File: config.mk
export PLATFORM = ihp-sg13g2
export DESIGN_NAME = hex_scan_display
export DESIGN_NICKNAME = d
export VERILOG_FILES = /design/src/rtl/disp_pkg.sv /design/src/rtl/hex_to_7seg.sv /design/src/rtl/hex_scan_display.sv
export SDC_FILE = /design/constraint.sdc
export NUM_CORES = 1
export LEC_CHECK = 0
export ABC_AREA = 1
export BUFFER_PORTS_ARGS = -buffer_cell sg13g2_buf_1
export CORE_ASPECT_RATIO = 1.1
export CORE_MARGIN = 24
export CORE_UTILIZATION = 32
export DETAILED_ROUTE_END_ITERATION = 10
export HOLD_SLACK_MARGIN = 0.02
export SLEW_MARGIN = 10
export SYNTH_ARGS = -nofsm -noshare
export SYNTH_HDL_FRONTEND = slang
export SYNTH_SLANG_ARGS = --single-unit
File: constraint.sdc
create_clock -name clk -period 3.6 [get_ports clk]
set_clock_uncertainty 0.05 [all_clocks]
set_input_delay 0.54 -clock clk [delete_from_list [all_inputs] [get_ports clk]]
set_output_delay 0.54 -clock clk [all_outputs]
set_load 0.02 [all_outputs]
File: src/rtl/disp_pkg.sv
// Shared definitions for the debug-board hex display: segment codes and scan states.
package disp_pkg;

  typedef enum logic {
    SCAN  = 1'b0,
    BLANK = 1'b1
  } scan_state_t;

  localparam logic [6:0] SEG_BLANK = 7'h7F;

  // Active-low {g,f,e,d,c,b,a} patterns for hex digits 0..F
  localparam logic [6:0] HEX_SEG [16] = '{
    7'h40, 7'h79, 7'h24, 7'h30, 7'h19, 7'h12, 7'h02, 7'h78,
    7'h00, 7'h10, 7'h08, 7'h03, 7'h46, 7'h21, 7'h06, 7'h0E
  };

endpackage

File: src/rtl/hex_to_7seg.sv
// Combinational hex nibble to active-low seven-segment decoder.
module hex_to_7seg
  import disp_pkg::*;
(
  input  logic [3:0] nibble,
  output logic [6:0] seg
);

  assign seg = HEX_SEG[nibble];

endmodule

File: src/rtl/hex_scan_display.sv
// Paged, time-multiplexed hex display of NUM_CH 32-bit debug words with step,
// dwell-timed auto rotation and freeze.
module hex_scan_display
  import disp_pkg::*;
#(
  parameter  int NUM_CH         = 3,
  parameter  int NUM_DIGITS     = 4,
  parameter  int SCAN_DIV       = 50000,
  parameter  int DWELL          = 50000000,
  parameter  int SEG_ACTIVE_LOW = 1,
  localparam int PPC            = 8 / NUM_DIGITS,
  localparam int NPAGES         = NUM_CH * PPC,
  localparam int PW             = (NPAGES > 1) ? $clog2(NPAGES) : 1
) (
  input  logic                     clk,
  input  logic                     rst,
  input  logic [NUM_CH*32-1:0]     data_in,
  input  logic                     sel_step,
  input  logic                     auto_en,
  input  logic                     freeze,
  output logic [6:0]               seg,
  output logic [NUM_DIGITS-1:0]    an,
  output logic [PW-1:0]            page
);

  localparam int DW   = (NUM_DIGITS > 1) ? $clog2(NUM_DIGITS) : 1;
  localparam int SH   = $clog2(NUM_DIGITS);
  localparam int IW   = PW + DW;
  localparam int NNIB = NUM_CH * 8;
  localparam int CW   = $clog2(SCAN_DIV);
  localparam int TW   = (DWELL > 1) ? $clog2(DWELL) : 1;

  localparam logic [6:0]            SEG_XOR = (SEG_ACTIVE_LOW != 0) ? 7'h00 : 7'h7F;
  localparam logic [NUM_DIGITS-1:0] AN_XOR  = (SEG_ACTIVE_LOW != 0) ? '0 : '1;
  localparam logic [6:0]            SEG_OFF = SEG_BLANK ^ SEG_XOR;
  localparam logic [NUM_DIGITS-1:0] AN_OFF  = {NUM_DIGITS{1'b1}} ^ AN_XOR;

  logic [NUM_CH*32-1:0]  snapshot;
  logic                  sel_step_q;
  logic                  step;
  logic                  tick;
  logic [TW-1:0]         dwell_cnt;
  scan_state_t           state;
  logic [CW-1:0]         div_cnt;
  logic [DW-1:0]         digit;
  logic [3:0]            nibs [2**IW];
  logic [IW-1:0]         nib_sel;
  logic [6:0]            seg_code;
  logic [NUM_DIGITS-1:0] onehot;

  always_ff @(posedge clk or posedge rst) begin
    if (rst)          snapshot <= '0;
    else if (!freeze) snapshot <= data_in;
  end

  assign step = sel_step & ~sel_step_q;
  assign tick = auto_en && (dwell_cnt == TW'(DWELL - 1));

  // A simultaneous step and tick still advance the page by a single position
  always_ff @(posedge clk or posedge rst) begin
    if (rst) begin
      sel_step_q <= 1'b0;
      dwell_cnt  <= '0;
      page       <= '0;
    end else begin
      sel_step_q <= sel_step;
      if (!auto_en || step || tick) dwell_cnt <= '0;
      else                          dwell_cnt <= dwell_cnt + 1'b1;
      if (step || tick)
        page <= (page == PW'(NPAGES - 1)) ? '0 : page + 1'b1;
    end
  end

  // Page p, digit d maps to linear nibble p*NUM_DIGITS + d of the snapshot
  always_comb begin
    for (int i = 0; i < NNIB; i++)
      nibs[i] = snapshot[i*4 +: 4];
    for (int i = NNIB; i < 2**IW; i++)
      nibs[i] = 4'h0;
  end

  assign nib_sel = (IW'(page) << SH) | IW'(digit);
  assign onehot  = NUM_DIGITS'(1) << digit;

  hex_to_7seg u_hex (
    .nibble (nibs[nib_sel]),
    .seg    (seg_code)
  );

  // One BLANK cycle separates digit slots so the old pattern never ghosts onto the next anode
  always_ff @(posedge clk or posedge rst) begin
    if (rst) begin
      state   <= BLANK;
      div_cnt <= '0;
      digit   <= '0;
      seg     <= SEG_OFF;
      an      <= AN_OFF;
    end else begin
      case (state)
        SCAN: begin
          seg <= seg_code ^ SEG_XOR;
          an  <= ~onehot ^ AN_XOR;
          if (div_cnt == CW'(SCAN_DIV - 1)) begin
            div_cnt <= '0;
            digit   <= (digit == DW'(NUM_DIGITS - 1)) ? '0 : digit + 1'b1;
            state   <= BLANK;
          end else begin
            div_cnt <= div_cnt + 1'b1;
          end
        end
        default: begin
          seg   <= SEG_OFF;
          an    <= AN_OFF;
          state <= SCAN;
        end
      endcase
    end
  end

endmodule
File: ihp-sg13g2_excerpts/config.mk
# Some lines of ihp-sg13g2/config.mk
# A value set with ?= is a default, which the design's own settings replace.
export DONT_USE_CELLS += \
sg13g2_lgcp_1 \
sg13g2_sighold \
sg13g2_slgcp_1 \
sg13g2_dfrbp_2
export CORE_MARGIN ?= 17.5
export PLACE_DENSITY ?= 0.65
export MIN_ROUTING_LAYER    ?= Metal2
export MAX_ROUTING_LAYER    ?= Metal5
File: ihp-sg13g2_excerpts/tech.lef
# Some lines of ihp-sg13g2/lef/sg13g2_tech.lef
LAYER Metal1
  TYPE ROUTING ;
  DIRECTION HORIZONTAL ;
  PITCH 0.42 ;
  WIDTH 0.16 ;
END Metal1
LAYER Metal2
  TYPE ROUTING ;
  DIRECTION VERTICAL ;
  PITCH 0.48 ;
  WIDTH 0.20 ;
END Metal2
LAYER Metal3
  TYPE ROUTING ;
  DIRECTION HORIZONTAL ;
  PITCH 0.42 ;
  WIDTH 0.20 ;
END Metal3
LAYER Metal4
  TYPE ROUTING ;
  DIRECTION VERTICAL ;
  PITCH 0.48 ;
  WIDTH 0.20 ;
END Metal4
LAYER Metal5
  TYPE ROUTING ;
  DIRECTION HORIZONTAL ;
  PITCH 0.42 ;
  WIDTH 0.20 ;
END Metal5
# Some lines of ihp-sg13g2/lef/sg13g2_stdcell.lef
SITE CoreSite
  CLASS CORE ;
  SIZE 0.48 BY 3.78 ;
END CoreSite
File: ihp-sg13g2_excerpts/setRC.tcl
# Some lines of ihp-sg13g2/setRC.tcl
# Resistance in kohm and capacitance in pF, per um of wire. Final timing uses extracted values instead.
set_layer_rc -layer Metal2 -resistance 2.53519E-03 -capacitance 1.69121E-04
set_layer_rc -layer Metal3 -resistance 1.54329E-03 -capacitance 1.82832E-04
set_layer_rc -layer Metal4 -resistance 6.31424E-04 -capacitance 1.66454E-04
set_layer_rc -layer Metal5 -resistance 6.84051E-04 -capacitance 8.57431E-05
set_wire_rc -signal -resistance 2.07259E-03 -capacitance 1.73072E-04
set_wire_rc -clock -resistance 2.48603E-03 -capacitance 1.44812E-04
File: ihp-sg13g2_excerpts/cells.lib
/* Excerpt of the cell library that the flow read, with its values unchanged. Cells: for some kinds
   of gate, the type with the most total area after synthesis (run 1). It also covers part of the
   worst setup path after synthesis (run 1). Some of that path's arcs have their delay table, in
   full. Other cells, attributes and tables are omitted. */
/* ihp-sg13g2/lib/sg13g2_stdcell_typ_1p20V_25C.lib */
library (sg13g2_stdcell_typ_1p20V_25C) {
  delay_model : table_lookup;
  capacitive_load_unit (1,pf);
  leakage_power_unit : "1pW";
  time_unit : "1ns";
  voltage_unit : "1V";
  input_threshold_pct_fall : 50;
  input_threshold_pct_rise : 50;
  nom_temperature : 25;
  nom_voltage : 1.2;
  output_threshold_pct_fall : 50;
  output_threshold_pct_rise : 50;
  slew_lower_threshold_pct_fall : 20;
  slew_lower_threshold_pct_rise : 20;
  slew_upper_threshold_pct_fall : 80;
  slew_upper_threshold_pct_rise : 80;
  operating_conditions (sg13g2_stdcell_typ_1p20V_25C) {
    process : 1;
    temperature : 25;
    voltage : 1.2;
  }
  lu_table_template (TIMING_DELAY_7x7ds1) {
    variable_1 : input_net_transition;
    variable_2 : total_output_net_capacitance;
  }
  cell (sg13g2_a22oi_1) {
    area : 10.8486;
    cell_leakage_power : 138.865;
    pin (Y) {
      direction : "output";
      function : "!((A1*A2)+(B1*B2))";
    }
    pin (A1) {
      direction : "input";
      capacitance : 0.00310361;
    }
    pin (A2) {
      direction : "input";
      capacitance : 0.00309569;
    }
    pin (B1) {
      direction : "input";
      capacitance : 0.00303787;
    }
    pin (B2) {
      direction : "input";
      capacitance : 0.00301539;
    }
  }
  cell (sg13g2_dfrbpq_1) {
    area : 48.9888;
    cell_leakage_power : 510.516;
    pin (Q) {
      direction : "output";
      function : "IQ";
    }
    pin (CLK) {
      direction : "input";
      capacitance : 0.00276968;
    }
    pin (D) {
      direction : "input";
      capacitance : 0.00141962;
    }
    pin (RESET_B) {
      direction : "input";
      capacitance : 0.00508666;
    }
    ff (IQ,IQN) {
      clear : "RESET_B'";
      clocked_on : "CLK";
      next_state : "D";
    }
  }
  cell (sg13g2_mux2_1) {
    area : 18.144;
    cell_leakage_power : 246.339;
    pin (X) {
      direction : "output";
      function : "(!S*A0)+(S*A1)";
    }
    pin (A0) {
      direction : "input";
      capacitance : 0.00278055;
    }
    pin (A1) {
      direction : "input";
      capacitance : 0.00288461;
    }
    pin (S) {
      direction : "input";
      capacitance : 0.00505031;
    }
  }
  cell (sg13g2_nand2_1) {
    area : 7.2576;
    cell_leakage_power : 81.2456;
    pin (Y) {
      direction : "output";
      function : "!(A*B)";
    }
    pin (A) {
      direction : "input";
      capacitance : 0.00288593;
    }
    pin (B) {
      direction : "input";
      capacitance : 0.00297812;
    }
  }
  cell (sg13g2_nand4_1) {
    area : 10.8864;
    pin (Y) {
      direction : "output";
      function : "!(A*B*C*D)";
      timing () {
        related_pin : "A";
        timing_sense : negative_unate;
        timing_type : combinational;
        cell_fall (TIMING_DELAY_7x7ds1) {
          index_1 ("0.0186, 0.0966, 0.174, 0.3294, 0.6408, 1.263, 2.5074");
          index_2 ("0.001, 0.0234, 0.039, 0.0648, 0.108, 0.18, 0.3");
          values ( \
            "0.0571422, 0.23621, 0.358715, 0.560983, 0.899797, 1.46363, 2.40448", \
            "0.0832838, 0.269501, 0.392465, 0.595222, 0.934148, 1.49842, 2.43911", \
            "0.101703, 0.302745, 0.426483, 0.629321, 0.968394, 1.53301, 2.47339", \
            "0.128065, 0.362824, 0.492718, 0.69756, 1.03638, 1.60097, 2.54196", \
            "0.166688, 0.458366, 0.607765, 0.829731, 1.17673, 1.74079, 2.68016", \
            "0.222943, 0.598115, 0.783269, 1.04512, 1.43144, 2.02012, 2.9652", \
            "0.306275, 0.798252, 1.03454, 1.36326, 1.83016, 2.50546, 3.51282" \
          );
        }
      }
    }
    pin (A) {
      direction : "input";
      capacitance : 0.00287103;
    }
    pin (B) {
      direction : "input";
      capacitance : 0.00301034;
    }
    pin (C) {
      direction : "input";
      capacitance : 0.00302907;
    }
    pin (D) {
      direction : "input";
      capacitance : 0.00299934;
    }
  }
  cell (sg13g2_nor3_2) {
    area : 16.3296;
    pin (Y) {
      direction : "output";
      function : "!(A+B+C)";
      timing () {
        related_pin : "A";
        timing_sense : negative_unate;
        timing_type : combinational;
        cell_rise (TIMING_DELAY_7x7ds1) {
          index_1 ("0.0186, 0.0966, 0.174, 0.3294, 0.6408, 1.263, 2.5074");
          index_2 ("0.001, 0.0468, 0.078, 0.1296, 0.216, 0.36, 0.6");
          values ( \
            "0.0698204, 0.274513, 0.411829, 0.638429, 1.01783, 1.65016, 2.70379", \
            "0.0948904, 0.301871, 0.439684, 0.66699, 1.04692, 1.67923, 2.73304", \
            "0.109775, 0.323608, 0.461461, 0.688967, 1.06903, 1.70201, 2.75691", \
            "0.128533, 0.362803, 0.502901, 0.731004, 1.11134, 1.74478, 2.79978", \
            "0.149125, 0.428172, 0.57874, 0.814054, 1.19694, 1.83053, 2.88534", \
            "0.168562, 0.527175, 0.698296, 0.957682, 1.35908, 2.00138, 3.05584", \
            "0.199321, 0.666973, 0.881741, 1.18385, 1.63132, 2.31513, 3.39595" \
          );
        }
      }
    }
    pin (A) {
      direction : "input";
      capacitance : 0.00575969;
    }
    pin (B) {
      direction : "input";
      capacitance : 0.0057518;
    }
    pin (C) {
      direction : "input";
      capacitance : 0.00557185;
    }
  }
}
# [Word-level counts from Yosys, hierarchy flattened]
# Memory sizes are Yosys's and may differ from the RTL's.
# Cells that the tools add are included.
# Widths: inputs -> output; s select.
[totals] out_inout_bits=14 n_memories=1 romBits=112 reg_bits=156 inputBits=101 word_cells=47
[op_classes] shift=1 addsub=4 mux=13 eq_ne=4 reduce_logical=6 n_bitwise=7 n_lt_le_gt_ge=2
[memory_table] name="(name not given)" words=16 width=7 read_ports=1 rd_clocked_by_memory_dff=0 write_ports=0 line_no="hex_to_7seg.sv:9" rtl="assign seg = HEX_SEG[nibble];"
[op_table] cell="$add 26x1->26 const B" count=1
[op_table] cell="$eq 26x26->1 const B" count=1
[op_table] cell="$mux 26" count=1
[op_table] cell="$mux 7" count=3
[op_table] cell="$bmux 4 s5" count=1
[op_table] cell="$add 16x1->16 const B" count=1
[op_table] cell="$eq 16x16->1 const B" count=1
[op_table] cell="$mux 16" count=1
[op_table] cell="$mux 4" count=3
[op_table] cell="$ge 6x6->1 const B" count=1
[op_table] cell="$not 5->6" count=1
[op_table] cell="$ge 5x5->1 const B" count=1
[op_table] cell="$not 4->5" count=1
[op_table] cell="$or 5x2->5" count=1
[op_table] cell="$not 4->4" count=1
[op_table] cell="$shl 1x2->4 const A" count=1
[op_table] cell="$add 3x1->3 const B" count=1
[op_table] cell="$eq 3x3->1 const B" count=1
[op_table] cell="$logic_or 1x1->1" count=3
[op_table] cell="$mux 3" count=1
[op_table] cell="$add 2x1->2 const B" count=1
[op_table] cell="$eq 2x2->1 const B" count=1
[op_table] cell="$mux 1" count=2
[op_table] cell="$mux 2" count=1
[op_table] cell="5 further kinds" count=6

# [Depth between registers and ports, before layout]
# Gate-level depths: netlist (run 1).
[logic_depth] ltp_word=10 mapped_depth=15 depth_no_buf=14

# [By module]
# A second synthesis (run 1) with hierarchy kept.
[hier_totals] cells_unflattened=653 hier_area_um2=12777.3
[modules_own_cells] module="hex_scan_display" n_inst=1 seq_area_each_um2=7642.3 area_per_inst_um2=12459.9 cells_per_inst=616
[modules_own_cells] module="hex_to_7seg" n_inst=1 seq_area_each_um2=0.0 area_per_inst_um2=317.4 cells_per_inst=37

# [Worst setup path after synthesis (run 1)]
# No wires, ideal clock.
[synth_path] kind="flip-flop to flip-flop" from="register dwell_cnt[2]" to="register dwell_cnt[23]" synth_period_minus_slack_ns=1.627 t_required_ns=3.431 n_path_buf=0 arrival_time_ns=1.458 path_stages_with_launch=12 path_slack_ns=1.973 setup_ns=0.119 path_cell_list="dfrbpq_1 -> inv_8 -> nor3_2 -> nand4_1 -> nor3_2 -> nand3_1 -> nor3_2 -> nand3_1 -> nor3_2 -> nand2_2 -> nand2_2 -> nor2b_2"
[synth_between] elab_chain_cells=4 elab_cells_between_ends=5 cone_classes="add/sub (1); eq/ne (1); mux (1); reduce/logical (2)"
[synth_rtl] element="start, declared" line_no="hex_scan_display.sv:42" rtl="logic [TW-1:0] dwell_cnt;"
[synth_rtl] element="start signal, assigned" line_no="hex_scan_display.sv:68" rtl="else dwell_cnt <= dwell_cnt + 1'b1;"
[synth_rtl] element="branches (longest 3 deep; another with $add 26x1->26)"
[synth_rtl] element="$mux 26 (*)" line_no="hex_scan_display.sv:67" rtl="if (!auto_en || step || tick) dwell_cnt <= '0;"
# Mark *: on every way between the ends.
# A chain may end at the register's enable or synchronous reset.

# [Final worst setup path (run 1)]
[layout_path] from="register digit[0]" to="register seg[1]"
[layout_between] elab_chain_cells=10
[layout_rtl] element="start, declared" line_no="hex_scan_display.sv:45" rtl="logic [DW-1:0] digit;"
[layout_rtl] element="start signal, assigned" line_no="hex_scan_display.sv:105" rtl="digit <= (digit == DW'(NUM_DIGITS - 1)) ? '0 : digit + 1'b1;"
[layout_rtl] element="$or 5x2->5" line_no="hex_scan_display.sv:82" rtl="assign nib_sel = (IW'(page) << SH) | IW'(digit);"
[layout_rtl] element="$not 5->6 (implied by the code)" line_no="hex_scan_display.sv:86" rtl=".nibble (nibs[nib_sel]),"
[layout_rtl] element="$bmux 4 s5" line_no="hex_scan_display.sv:86"
[layout_rtl] element="$mux 4 (implied by the code) (2 in a row)" line_no="hex_scan_display.sv:86"
[layout_rtl] element="$not 4->5 (implied by the code)" line_no="hex_to_7seg.sv:9"
[layout_rtl] element="$mem_v2 16x7"
[layout_rtl] element="$mux 7 (implied by the code) (2 in a row)" line_no="hex_to_7seg.sv:9"
[layout_rtl] element="$mux 7" line_no="hex_scan_display.sv:99" rtl="case (state)"
[layout_rtl] element="end signal, assigned" line_no="hex_scan_display.sv:101" rtl="seg <= seg_code ^ SEG_XOR;"
[layout_rtl] element="end, declared" line_no="hex_scan_display.sv:21" rtl="output logic [6:0] seg,"
# Every way passes these cells. The select of a mux whose other input is x is not followed.

# [Use of the excerpt's cells after synthesis (run 1)]
[synth_cell_usage] cell_type="dfrbpq_1" count=156 total_area_um2=7642.3
[synth_cell_usage] cell_type="mux2_1" count=96 total_area_um2=1741.8
[synth_cell_usage] cell_type="a22oi_1" count=38 total_area_um2=412.2
[synth_cell_usage] cell_type="nand2_1" count=53 total_area_um2=384.7
[synth_cell_usage] cell_type="nor3_2" count=5 total_area_um2=81.6
[synth_cell_usage] cell_type="nand4_1" count=3 total_area_um2=32.7
[synth_cell_usage] cell_type="other types (23)" count=290 total_area_um2=2393.2
[synth_cell_usage] cell_type="all cells" count=641 total_area_um2=12688.5

# [Cell delays on the worst setup path before layout (run 1)]
# No wires, ideal clock.
[synth_path_start] kind="flip-flop to flip-flop" launch_clock_arrival_ns=0.0000
[synth_path_arcs] cell_type="dfrbpq_1" pins="CLK->Q" edge_in_out="rise->rise" input_slew_ns=0.0000 fanout=2 load_cap_pF=0.0259 arc_delay_ns=0.2193 t_out_ns=0.2193
[synth_path_arcs] cell_type="inv_8" pins="A->Y" edge_in_out="rise->fall" input_slew_ns=0.1130 fanout=2 load_cap_pF=0.0089 arc_delay_ns=0.0366 t_out_ns=0.2559
[synth_path_arcs] cell_type="nor3_2" pins="A->Y" edge_in_out="fall->rise" input_slew_ns=0.0246 fanout=4 load_cap_pF=0.0118 arc_delay_ns=0.1200 t_out_ns=0.3760
[synth_path_arcs] cell_type="nand4_1" pins="A->Y" edge_in_out="rise->fall" input_slew_ns=0.1132 fanout=3 load_cap_pF=0.0111 arc_delay_ns=0.1723 t_out_ns=0.5482
[synth_path_arcs] cell_type="nor3_2" pins="C->Y" edge_in_out="fall->rise" input_slew_ns=0.1647 fanout=4 load_cap_pF=0.0118 arc_delay_ns=0.1358 t_out_ns=0.6840
[synth_path_arcs] cell_type="nand3_1" pins="A->Y" edge_in_out="rise->fall" input_slew_ns=0.1285 fanout=3 load_cap_pF=0.0111 arc_delay_ns=0.1460 t_out_ns=0.8300
[synth_path_arcs] cell_type="nor3_2" pins="C->Y" edge_in_out="fall->rise" input_slew_ns=0.1278 fanout=5 load_cap_pF=0.0147 arc_delay_ns=0.1412 t_out_ns=0.9712
[synth_path_arcs] cell_type="nand3_1" pins="A->Y" edge_in_out="rise->fall" input_slew_ns=0.1403 fanout=3 load_cap_pF=0.0137 arc_delay_ns=0.1684 t_out_ns=1.1397
[synth_path_arcs] cell_type="nor3_2" pins="C->Y" edge_in_out="fall->rise" input_slew_ns=0.1492 fanout=3 load_cap_pF=0.0115 arc_delay_ns=0.1308 t_out_ns=1.2704
[synth_path_arcs] cell_type="nand2_2" pins="A->Y" edge_in_out="rise->fall" input_slew_ns=0.1248 fanout=2 load_cap_pF=0.0083 arc_delay_ns=0.0738 t_out_ns=1.3442
[synth_path_arcs] cell_type="nand2_2" pins="A->Y" edge_in_out="fall->rise" input_slew_ns=0.0550 fanout=1 load_cap_pF=0.0027 arc_delay_ns=0.0320 t_out_ns=1.3762
[synth_path_arcs] cell_type="nor2b_2" pins="B_N->Y" edge_in_out="rise->rise" input_slew_ns=0.0232 fanout=1 load_cap_pF=0.0014 arc_delay_ns=0.0820 t_out_ns=1.4583
[synth_path_end] arrival_time_ns=1.4583 t_required_ns=3.4310 path_slack_ns=1.9727

==> metrics.md, run 1 <==
| Metric | Value |
|---|---|
| Deepest clock path buffer count | 3 |
| Layout Nets | 937 |
| Area of the multi-input gates | 4460 µm² |
| Global-route usage over all layers | 0.0589 |
| Top FF cell, synth | dfrbpq_1 |
| Tcrit/Tclk final | 0.587 |
| Total inserted antenna cells | 0 |
| Max-slew violations | 0 |
| RSZ-0062 raised after global routing | no |
| Synth warn | 1 |
| Via Count | 5109 |
| Core Area | 38700 µm² |
| Initial Util | 0.328 |
| Commonest non-fill, non-tap cell in the layout | buf_1 |
| Filler Cell Count | 2357 |
| Die Height | approximately 260 µm |
| Pre-CTS WS | 1.52 ns |
| Maximum VDD drop | 3.40 mV |
| FMAX | 473 MHz |
| CTS tree | built |
| Failing checks | max-fanout violations |
| Port bufs | 114 |
| Number of I/O pins | 115 |
| Largest net degree at the start of global routing | 17 |
| CTS clk-pin slew, worst paths | roughly 0.030 ns |
| Status | finished with violations |
| Most frequent cells in the layout | buf_1 (172), dfrbpq_1 (156), mux2_1 (96) |
| Hold-fix buffers at CTS | 0 |
| DR iter-0 viols | 171 |
| RePlAce Congestion | 0.504 |
| CP Launch Type | register |
| Post-Syn Instances | 641 |
| Crit path time final | 2.11 ns |
| Routed Antenna Nets | 0 |
| Syn Area/Cell | 19.8 µm² |
| Final Util | 0.394 |
| Die W | about 240 µm |
| WP data arrival | 2.31 ns |
| Cts bufs inserted | 49 |
| Max layer used | Metal4 |
| Finish-stage setup viols | 0 |
| Slew Limit Headroom | 0.844 |
| Register Area | 7640 µm² |
| First-pass GRT wire length | 40200 µm |
| Clock root buffer | buf_8 |
| Flops & latches, synth | 156 |
| Setup CP Type | reg -> reg |
| Tap Cells | 0 |
| Post-Layout Cell Count | 838 |
| Tot Pwr | ~5.1 mW |
| Sink Count | between 150 and 200 |
| Drt drc | 0 |
| Sequential share of the synthesized area | 0.602 |
| Final wirelength | 27100 µm |
| Worst Hold Class | reg -> reg |
| # rows | 54 |
| Average wire per standard cell | 32.3 µm |
| Crit end category | register |
| Total iterations of the first detailed-routing run | 4 |
| Final setup margin | 1.49 ns |
| Maxcap violations | 0 |
| Worst path required time | 3.80 ns |
| CTS H-tree depth | 5 |
| Post-Syn Area | 12700 µm² |
| Hold violation count in the final report | 0 |
| Die area | slightly above 60000 µm² |
| Distinct cells, synth | 29 |
| Leak | between 1500 and 2000 nW |
| Syn_nets | about 740 |
| Share of cells above drive strength 1 | 0.0776 |
| Metal4 Routed Length | 593 µm |
| WL Metal2 | 13800 µm |
| Setup TNS | 0 ns |
| Layout area overhead | 20.2% |
| Pins over their fanout limit | 1 |
| Metal3 Wirelength | 12600 µm |
| CP Max Fanout | 8 |
| Grt ovf | 0 |
| Worst-margin pin slew | 0.391 ns |
| Post-Place Cells | 785 |
| Vias in the first global route | approximately 5600 |
| P per Cell Area | 333 nW/µm² |
| Initial antenna violation count | 0 |
| DP Wirelength | 21300 µm |
| Setup bufs post-CTS | 0 |
| Vias/cell | 6.10 |
| Post-CTS Resized | 0 |
| Insertion delay to the later sink of the worst-skew pair | 0.37 ns |
==> routing by layer <==
metal,global-route usage,vias up
Metal1,-,2713
Metal2,0.141,2323
Metal3,0.0987,73
Metal4,0,0
Metal5,0,-
==> Yosys cell counts, drive strengths merged, types with 5 or more instances <==
library cell / instances / area [µm²]
a21oi: 32 / 296
nor2b: 9 / 88.9
buf: 28 / 210
nor2: 52 / 381
nor3: 36 / 363
inv: 67 / 379
nor4: 6 / 65.3
o21ai: 6 / 54.4
nand3: 32 / 290
xor2: 5 / 72.6
nand2: 58 / 439
xnor2: 7 / 102
a22oi: 38 / 412
dfrbpq: 156 / 7640
mux2: 96 / 1740
==> final timing paths <==
| check | startpoint | to | slack [ns] | cells past startpoint |
|---|---|---|---|---|
| max | digit[0]$_DFFE_PP0P_ | seg[1]$_DFF_PP1_ | 1.49 | 15 |
| max in group asynchronous | rst | snapshot[6]$_DFFE_PP0N_ | 2.17 | 6 |
| max reg2reg | digit[0]$_DFFE_PP0P_ | seg[1]$_DFF_PP1_ | 1.49 | 15 |
| min | div_cnt[3]$_DFFE_PP0N_ | div_cnt[3]$_DFFE_PP0N_ | 0.22 | 1 |
| min in group asynchronous | rst | snapshot[72]$_DFFE_PP0N_ | 0.63 | 3 |
| min reg2reg | div_cnt[3]$_DFFE_PP0N_ | div_cnt[3]$_DFFE_PP0N_ | 0.22 | 1 |
==> metrics by stage <==
stage	cell area (µm²)	hold WS, ns
after floorplan	12700	0.206
after global placement	13700	0.219
after detailed placement	13700	0.218
after CTS	15300	0.228
after global routing	15300	0.227
final	15300	0.222
==> area by class of cell <==
cell class | count | share of cell area
flip-flops and latches | 156 | 0.501
multi-input cells | 390 | 0.292
clock buffers | 49 | 0.0986
repair buffers | 172 | 0.0818
inverters | 67 | 0.0249
clock inverters | 4 | 0.00143
==> sequential cells by signal, summed over array words and instances, names as in the netlist <==
register and count:
page 3, state 1, an 4, sel_step_q 1, dwell_cnt 26, digit 2
seg 7, div_cnt 16, snapshot 96
==> critical path: stages (launching register included) <==
cell and delay [ns]:
dfrbpq_1 0.24, nand2_1 0.11, inv_1 0.15, buf_1 0.18, buf_1 0.23, a22oi_1 0.11
a21oi_1 0.16, nor2_1 0.08, a21o_1 0.13, nand2_1 0.11, inv_1 0.10, nor2_1 0.10
nor2_1 0.08, nand2_1 0.05, nand2_1 0.05, nor2_1 0.05
==> cell families (layout without fill, tap and decap cells) <==
| kind of cell | Yosys count | after routing | synth area share |
|---|---|---|---|
| AO/OA/AOI/OAI | 80 | 80 | 0.0645 |
| XOR/XNOR | 12 | 12 | 0.0137 |
| buffers and inverters | 95 | 292 | 0.0465 |
| flip-flops | 156 | 156 | 0.602 |
| multiplexers | 96 | 96 | 0.137 |
| AND/OR/NAND/NOR | 202 | 202 | 0.136 |
==> report_power, final <==
| part | switching, mW | internal [mW] |
|---|---|---|
| Clock | 0.600 | 1.32 |
| Sequential | 0.0714 | 2.52 |
| Combinational | 0.344 | 0.221 |
| Total | 1.02 | 4.06 |
Note: power is estimated with default switching activity, not from simulation.
==> run 2, diff against run 1 <==
--- a/config.mk
+++ b/config.mk
@@ -5,7 +5,7 @@
 export SDC_FILE = /design/constraint.sdc
 export NUM_CORES = 1
 export LEC_CHECK = 0
-export ABC_AREA = 1
+export ABC_AREA = 0
 export BUFFER_PORTS_ARGS = -buffer_cell sg13g2_buf_1
 export CORE_ASPECT_RATIO = 1.1
 export CORE_MARGIN = 24
==> constraint.sdc (replaced) <==
create_clock -name clk -period 1.8 [get_ports clk]
set_clock_uncertainty 0.05 [all_clocks]
set_input_delay 0.27 -clock clk [delete_from_list [all_inputs] [get_ports clk]]
set_output_delay 0.27 -clock clk [all_outputs]
set_load 0.02 [all_outputs]
==> run 2 against run 1 <==
Compared with the run above:
- the run still ends with max-fanout violations unresolved
- flip-flop and latch count stayed put
- non-clock buffer count rose by 115
- combinational power grew to 2.8 times the previous value
- final cell count up 6.6%
- via count up 1.0%
- sequential share of layout area down 6.4 points
- synthesized cell count is 8.1% lower
- clock power is 98% higher
- critical path depth is 6 lower
- cell area is 15% higher
- critical path type unchanged
- setup slack got worse by 1.4 ns
- highest routed layer unchanged
- area after synthesis rose by 5.4%
==> metrics.md, run 2 <==
| Metric | Value |
|---|---|
| Status | finished with violations |
| Failing checks | max-fanout violations |
| Critical path's slowest cell | mux4_1 |
| Via Count | 5162 (+1.0%) |
| CTS tree | built |
| # rows | 56 (+3.7%) |
| Grt ovf | 0 (unchanged) |
| Synth area leader | dfrbpq_1 |
| Setup TNS | 0 ns (unchanged) |
| Flops & latches, synth | 156 (unchanged) |
| Port bufs | 114 (unchanged) |
| Design Area, Final | 17500 µm² (+15%) |
| Max-slew violations | 0 (unchanged) |
| Crit path time final | 1.70 ns (-0.408 ns) |
| R2R depth | 9 (-6) |
| First-pass GRT wire length | 38900 µm (-3.2%) |
| Clock root buffer | buf_8 |
| Commonest non-fill, non-tap cell in the layout | buf_1 |
| Worst path required time | 1.99 ns (-1.81 ns) |
| Distinct cells, synth | 31 (+6.9%) |
| Setup CP Type | reg -> reg |
| Layout area overhead | 30.6% |
| Slew Limit Headroom | 0.889 (+0.0454) |
| Average wire per standard cell | 29.9 µm (-7.4%) |
| Crit path buf inv count | 2 (-2) |
| Most common cell in the netlist | dfrbpq_1 |
| CP Cell Sequence | buf_8 -> buf_2 -> mux4_1 -> mux2_1 -> and2_1 -> or3_1 -> nor2_1 -> nor4_1 -> nor4_2 |
| Syn_nets | 690 (-7.0%) |
| Share of cells above drive strength 1 | 0.0907 (+0.0131) |
| Sequential share of the synthesized area | 0.571 (-0.0309) |
| Maximum VDD drop | 7.48 mV (+120%) |
| Reg with most FFs | snapshot |
| Synth top area share | 0.571 (-0.0309) |
| Placed Instance Area | 14500 µm² (+5.4%) |
| Tot Pwr | 10.5 mW (+110%) |
| Initial antenna violation count | 0 (unchanged) |
| RePlAce Congestion | 0.521 (+3.4%) |
| Crit end category | register |
| P per Cell Area | 603 nW/µm² (+81%) |
| Leak | 1630 nW (+4.1%) |
| Drt drc | 0 (unchanged) |
| Die area | 63800 µm² (+4.3%) |
| Routed Antenna Nets | 0 (unchanged) |
| Tcrit/Tclk final | 0.947 (+0.360) |
| Synth top cells by count | dfrbpq_1 (156), mux2_1 (133), nor2_1 (55) |
| Core Area | 41300 µm² (+6.6%) |
| WP data arrival | 1.89 ns (-0.42 ns) |
| FMAX | 587 MHz (+24%) |
| Most frequent cells in the layout | buf_1 (178), dfrbpq_1 (156), mux2_1 (133) |
| Worst Hold Class | in -> reg |
| Post-Syn Instances | 589 (-8.1%) |
| Vias/cell | 5.78 (-5.2%) |
| Largest register FFs | 96 (unchanged) |
| Hold path depth | 2 (+1) |
| Vias in the first global route | 5389 (-3.5%) |
| Tap Cells | 0 (unchanged) |
| Metal4 Routed Length | 227 µm (-62%) |
| Final setup margin | 0.0955 ns (-1.39 ns) |
| Hold Startpoint | data_in[48] |
| Insertion delay to the later sink of the worst-skew pair | 0.38 ns (about the same) |
| Largest net degree at the start of global routing | 17 (unchanged) |
| DR iter-0 viols | 230 (+35%) |
| Syn Area/Cell | 22.7 µm² (+15%) |
| Worst Hold End | snapshot[48]$_DFFE_PP0N_ |
| Die Height | 262 µm (+2.2%) |
| Number of I/O pins | 115 (unchanged) |
| R2R Setup Slk | 0.1 ns (-1.39 ns) |
| Initial Util | 0.324 (-0.00365) |
| CP Launch Type | register |
| Total inserted antenna cells | 0 (unchanged) |
| Global-route usage over all layers | 0.0546 (-0.00422) |
| Finish-stage setup viols | 0 (unchanged) |
| Final wirelength | 26700 µm (-1.3%) |
| Hold_ws | 0.0504 ns (-0.172 ns) |
| Metal3 Wirelength | 11500 µm (-9.0%) |
| Worst-margin pin slew | 0.277 ns (-0.114 ns) |
| Cts bufs inserted | 49 (unchanged) |
| RR Startpoint | digit[0]$_DFFE_PP0P_ |
| CTS clk-pin slew, worst paths | 0.03 ns (about the same) |
| Die W | 243 µm (+2.1%) |
| Hold violation count in the final report | 0 (unchanged) |
| Deepest clock path buffer count | 3 (unchanged) |
| Sink Count | 156 (unchanged) |
| CP top delay family | simple AND/OR/NAND/NOR gates |
| DP Wirelength | 20300 µm (-4.5%) |
| CTS H-tree depth | 5 (unchanged) |
| WL Metal2 | 15000 µm (+8.4%) |
| R2r endpoint | seg[0]$_DFF_PP1_ |
| Pins over their fanout limit | 1 (unchanged) |
| Layout Nets | 992 (+5.9%) |
| Synth warn | 1 (unchanged) |
| CP Max Fanout | 7 (-1) |
| Post-Syn Area | 13400 µm² (+5.4%) |
| CP peak stage delay | 0.26 ns (+0.02 ns) |
| Top FF cell, synth | dfrbpq_1 |
| Total iterations of the first detailed-routing run | 4 (unchanged) |
| Maxcap violations | 0 (unchanged) |
| Area contributors post-synth | dfrbpq_1 (57%), mux2_1 (18%), nor2_1 (3.0%) |
| Pre-CTS WS | 0.0496 ns (-1.47 ns) |
| Largest regs | snapshot: 96 flops, dwell_cnt: 26 flops, div_cnt: 16 flops |
## run 2: logic make-up (layout without fill, tap and decap cells)
kind of cell	count (synthesis)	count (layout)	synth area share
AND/OR/NAND/NOR	162	162	0.112
flip-flops	156	156	0.571
multiplexers	143	143	0.209
buffers and inverters	62	366	0.0435
XOR/XNOR	43	43	0.0467
AO/OA/AOI/OAI	23	23	0.0176
## run 2: routing by layer
metal,share of wire,global-route usage
Metal5,0,0
Metal4,0.0085,0
Metal3,0.43,0.0878
Metal2,0.56,0.135
## run 2: worst max path at each step
stage | depth (start not counted) | slack (ns) | endpoint | from
2_1_floorplan | 9 | 0.31 | seg[1]$_DFF_PP1_ | digit[0]$_DFFE_PP0P_
4_1_cts | 10 | 0.05 | seg[0]$_DFF_PP1_ | digit[0]$_DFFE_PP0P_
5_1_grt | 9 | -0.02 | seg[5]$_DFF_PP1_ | digit[0]$_DFFE_PP0P_
6_report | 9 | 0.1 | seg[0]$_DFF_PP1_ | digit[0]$_DFFE_PP0P_
3_5_place_dp | 10 | 0.05 | seg[0]$_DFF_PP1_ | digit[0]$_DFFE_PP0P_
3_3_place_gp | 10 | 0.07 | seg[0]$_DFF_PP1_ | digit[0]$_DFFE_PP0P_
## run 2: metrics by stage
stage                     cells  utilization
after global placement      747        0.351
after floorplan             589            -
final                       893        0.424
after global routing        893        0.424
after detailed placement    747        0.351
after CTS                   828        0.399
## run 2: area by class of cell
type                            instances  area (µm²)
Timing Repair Buffer                  287        3010
Clock inverter                          4        21.8
Fill cell                            2405       23800
Sequential cell                       156        7640
Clock buffer                           49        1500
Inverter                               26         147
Multi-Input combinational cell        371        5150
## run 2: worst reg2reg max path: cells and delay by family (launching register included)
kind	cells	stage delay, ns
buffers and inverters	2	0.26
DFF	1	0.21
muxes	2	0.40
and+or+nand+nor	5	0.65
## run 2: repair_timing
action | in CTS | in global routing
setup endpoints to repair | 0 | 7
gates resized for setup | 0 | 3
hold buffers | 28 | 60
hold endpoints to repair | 28 | 60
setup buffers | 0 | 5
## run 2: power by group
part	total (mW)	internal, mW	switching (mW)
Combinational	1.57	0.795	0.776
Sequential	5.17	5.04	0.130
Clock	3.81	2.64	1.17
Total	10.5	8.47	2.07
==> run 3, diff against run 2 <==
--- a/config.mk
+++ b/config.mk
@@ -9,9 +9,10 @@
 export BUFFER_PORTS_ARGS = -buffer_cell sg13g2_buf_1
 export CORE_ASPECT_RATIO = 1.1
 export CORE_MARGIN = 24
-export CORE_UTILIZATION = 32
+export CORE_UTILIZATION = 47
 export DETAILED_ROUTE_END_ITERATION = 10
 export HOLD_SLACK_MARGIN = 0.02
+export PLACE_DENSITY = 0.72
 export SLEW_MARGIN = 10
 export SYNTH_ARGS = -nofsm -noshare
 export SYNTH_HDL_FRONTEND = slang
==> run 3 against run 2 <==
Compared with the run above:
- the flow still finishes with violations (max-fanout violations)
- count of clock-buffer cells in the layout unchanged
- sequential share of layout area increased by 3.5 points
- clock power about the same
- hold slack got worse by 0.0051 ns
- combinational power about the same
- maximum frequency increased by 1.9%
- core utilization increased by 16 points
- global-route usage increased by 1.7 points
- critical endpoint unchanged
==> metrics.md, run 3 (same netlist as run 2, synthesis figures left out) <==
| Metric | Value |
|---|---|
| Port bufs | 114 (unchanged) |
| Core Area | 28000 µm² (-32%) |
| Pins over their fanout limit | 1 (unchanged) |
| Register Area | 7650 µm² (about the same) |
| Die Height | 225 µm (-14%) |
| WP data arrival | 1.86 ns (-0.03 ns) |
| Failing checks | max-fanout violations |
| Most frequent cells in the layout | buf_1 (179), dfrbpq_1 (154), mux2_1 (133) |
| Worst path required time | 1.99 ns (about the same) |
| RSZ-0062 raised after global routing | no |
| Tap Cells | 0 (unchanged) |
| CP Cell Sequence | buf_8 -> mux2_1 -> mux4_1 -> a221oi_1 -> buf_2 -> nor2_1 -> nor4_1 -> nor4_2 |
| Critical path's slowest cell | dfrbpq_2 |
| Leak | 861 nW (-47%) |
| Worst Hold Class | in -> reg |
| Vias/cell | 6.26 (+8.3%) |
| Via Count | 5097 (-1.3%) |
| Total inserted antenna cells | 0 (unchanged) |
| Global-route usage over all layers | 0.0714 (+0.0168) |
| DR iter-0 viols | 263 (+14%) |
| Setup CP Type | reg -> reg |
| Largest register FFs | 96 (unchanged) |
| Insertion delay to the later sink of the worst-skew pair | 0.37 ns (about the same) |
| Deepest clock path buffer count | 3 (unchanged) |
| Vias in the first global route | 5515 (+2.3%) |
| Reg with most FFs | snapshot |
| Crit end category | register |
| DP Wirelength | 19700 µm (-3.3%) |
| Share of cells above drive strength 1 | 0.0983 (+0.00757) |
| CP top delay family | multiplexers |
| Max-slew violations | 0 (unchanged) |
| Die W | 209 µm (-14%) |
| Total iterations of the first detailed-routing run | 4 (unchanged) |
| Clock root buffer | buf_8 |
| Hold path depth | 2 (unchanged) |
| CTS clk-pin slew, worst paths | 0.02 ns (about the same) |
| Worst-margin pin slew | 0.269 ns (-0.00871 ns) |
| Maxcap violations | 0 (unchanged) |
| Layout area overhead | 21.1% |
| Area of the multi-input gates | 5150 µm² (unchanged) |
| R2R depth | 8 (-1) |
| CTS tree | built |
| Routed Antenna Nets | 0 (unchanged) |
| Largest regs | snapshot: 96 flops, dwell_cnt: 26 flops, div_cnt: 16 flops |
| CP Depth | 8 (-1) |
| RePlAce Congestion | 0.562 (+7.8%) |
| Crit path buf inv count | 2 (unchanged) |
| Crit path time final | 1.67 ns (-0.0323 ns) |
| Filler Cell Count | 1389 (-42%) |
| CP Launch Type | register |
| CP Max Fanout | 8 (+1) |
| Average wire per standard cell | 30.7 µm (+2.5%) |
| Maximum VDD drop | 10.1 mV (+34%) |
| Number of I/O pins | 115 (unchanged) |
| FMAX | 598 MHz (+1.9%) |
| Status | finished with violations |
| CTS H-tree depth | 5 (unchanged) |
| Initial antenna violation count | 0 (unchanged) |
| Setup TNS | 0 ns (unchanged) |
| Slew Limit Headroom | 0.893 (+0.00347) |
| Initial Util | 0.478 (+0.154) |
| Post-Layout Cell Count | 814 (-8.8%) |
| Cts bufs inserted | 49 (unchanged) |
| First-pass GRT wire length | 38900 µm (about the same) |
| Final wirelength | 25000 µm (-6.6%) |
| Tcrit/Tclk final | 0.929 (-0.0179) |
| Final setup margin | 0.128 ns (+0.0323 ns) |
| Sink Count | 156 (unchanged) |
| Grt ovf | 0 (unchanged) |
| CP peak stage delay | 0.23 ns (-0.03 ns) |
| P per Cell Area | 649 nW/µm² (+7.6%) |
| Finish-stage setup viols | 0 (unchanged) |
| Layout Nets | 913 (-8.0%) |
| Post-Place Cells | 744 (-0.40%) |
| Pre-CTS WS | 0.0169 ns (-0.0327 ns) |
| Hold violation count in the final report | 0 (unchanged) |
| Die area | 47000 µm² (-26%) |
| Largest net degree at the start of global routing | 17 (unchanged) |
| Drt drc | 0 (unchanged) |
| Commonest non-fill, non-tap cell in the layout | buf_1 |
| # rows | 46 (-18%) |
## run 3: cell types whose count changed in the layout (fill, tap and decap cells not counted), sizes merged
cell / change
dlygate4sd3: -77
buf: -2
## run 3: layout make-up
class	count	area share
Inverter	26	0.00907
Clock buffer	49	0.0929
Multi-Input combinational cell	371	0.318
Sequential cell	156	0.472
Timing Repair Buffer	208	0.107
Clock inverter	4	0.00134
## run 3: final timing paths
kind,from,end,slack [ns]
max in group asynchronous,rst,dwell_cnt[13]$_DFF_PP0_,1.03
min in group asynchronous,rst,snapshot[28]$_DFFE_PP0N_,0.11
worst max register to register,digit[0]$_DFFE_PP0P_,seg[0]$_DFF_PP1_,0.13
worst max-delay path,digit[0]$_DFFE_PP0P_,seg[0]$_DFF_PP1_,0.13
worst min register to register,div_cnt[3]$_DFFE_PP0N_,div_cnt[3]$_DFFE_PP0N_,0.24
worst min-delay path,data_in[53],snapshot[53]$_DFFE_PP0N_,0.05
## run 3: stage by stage
stage,hold slack (ns),utilization,power [mW],instance area [µm²]
floorplan,0.210,-,6.21,13400
global placement,0.222,0.515,6.60,14400
detailed placement,0.230,0.515,6.69,14400
CTS,0.0203,0.573,10.5,16000
global route,0.0204,0.579,10.9,16200
finish,0.0453,0.579,10.5,16200
## run 3: what timing repair did
| action | CTS | global route |
|---|---|---|
| endpoints found under the hold margin | 6 | 5 |
| pin swaps | 0 | 1 |
| endpoints found under the setup margin | 1 | 7 |
| gates resized for setup | 1 | 8 |
| setup buffers | 0 | 6 |
| hold buffers | 6 | 5 |
## run 3: layer usage
metal	up-vias	share of wire	wire length (µm)	track usage
Metal1	2642	-	-	-
Metal2	2349	0.54	13600	0.183
Metal3	99	0.43	10700	0.109
Metal4	7	0.026	654	0.00129
Metal5	-	0.0012	31	0
## run 3: power by group
group	switching, mW	internal, mW	total [mW]
logic	0.811	0.750	1.56
registers	0.131	5.04	5.17
clock network	1.15	2.64	3.78
total	2.09	8.42	10.5
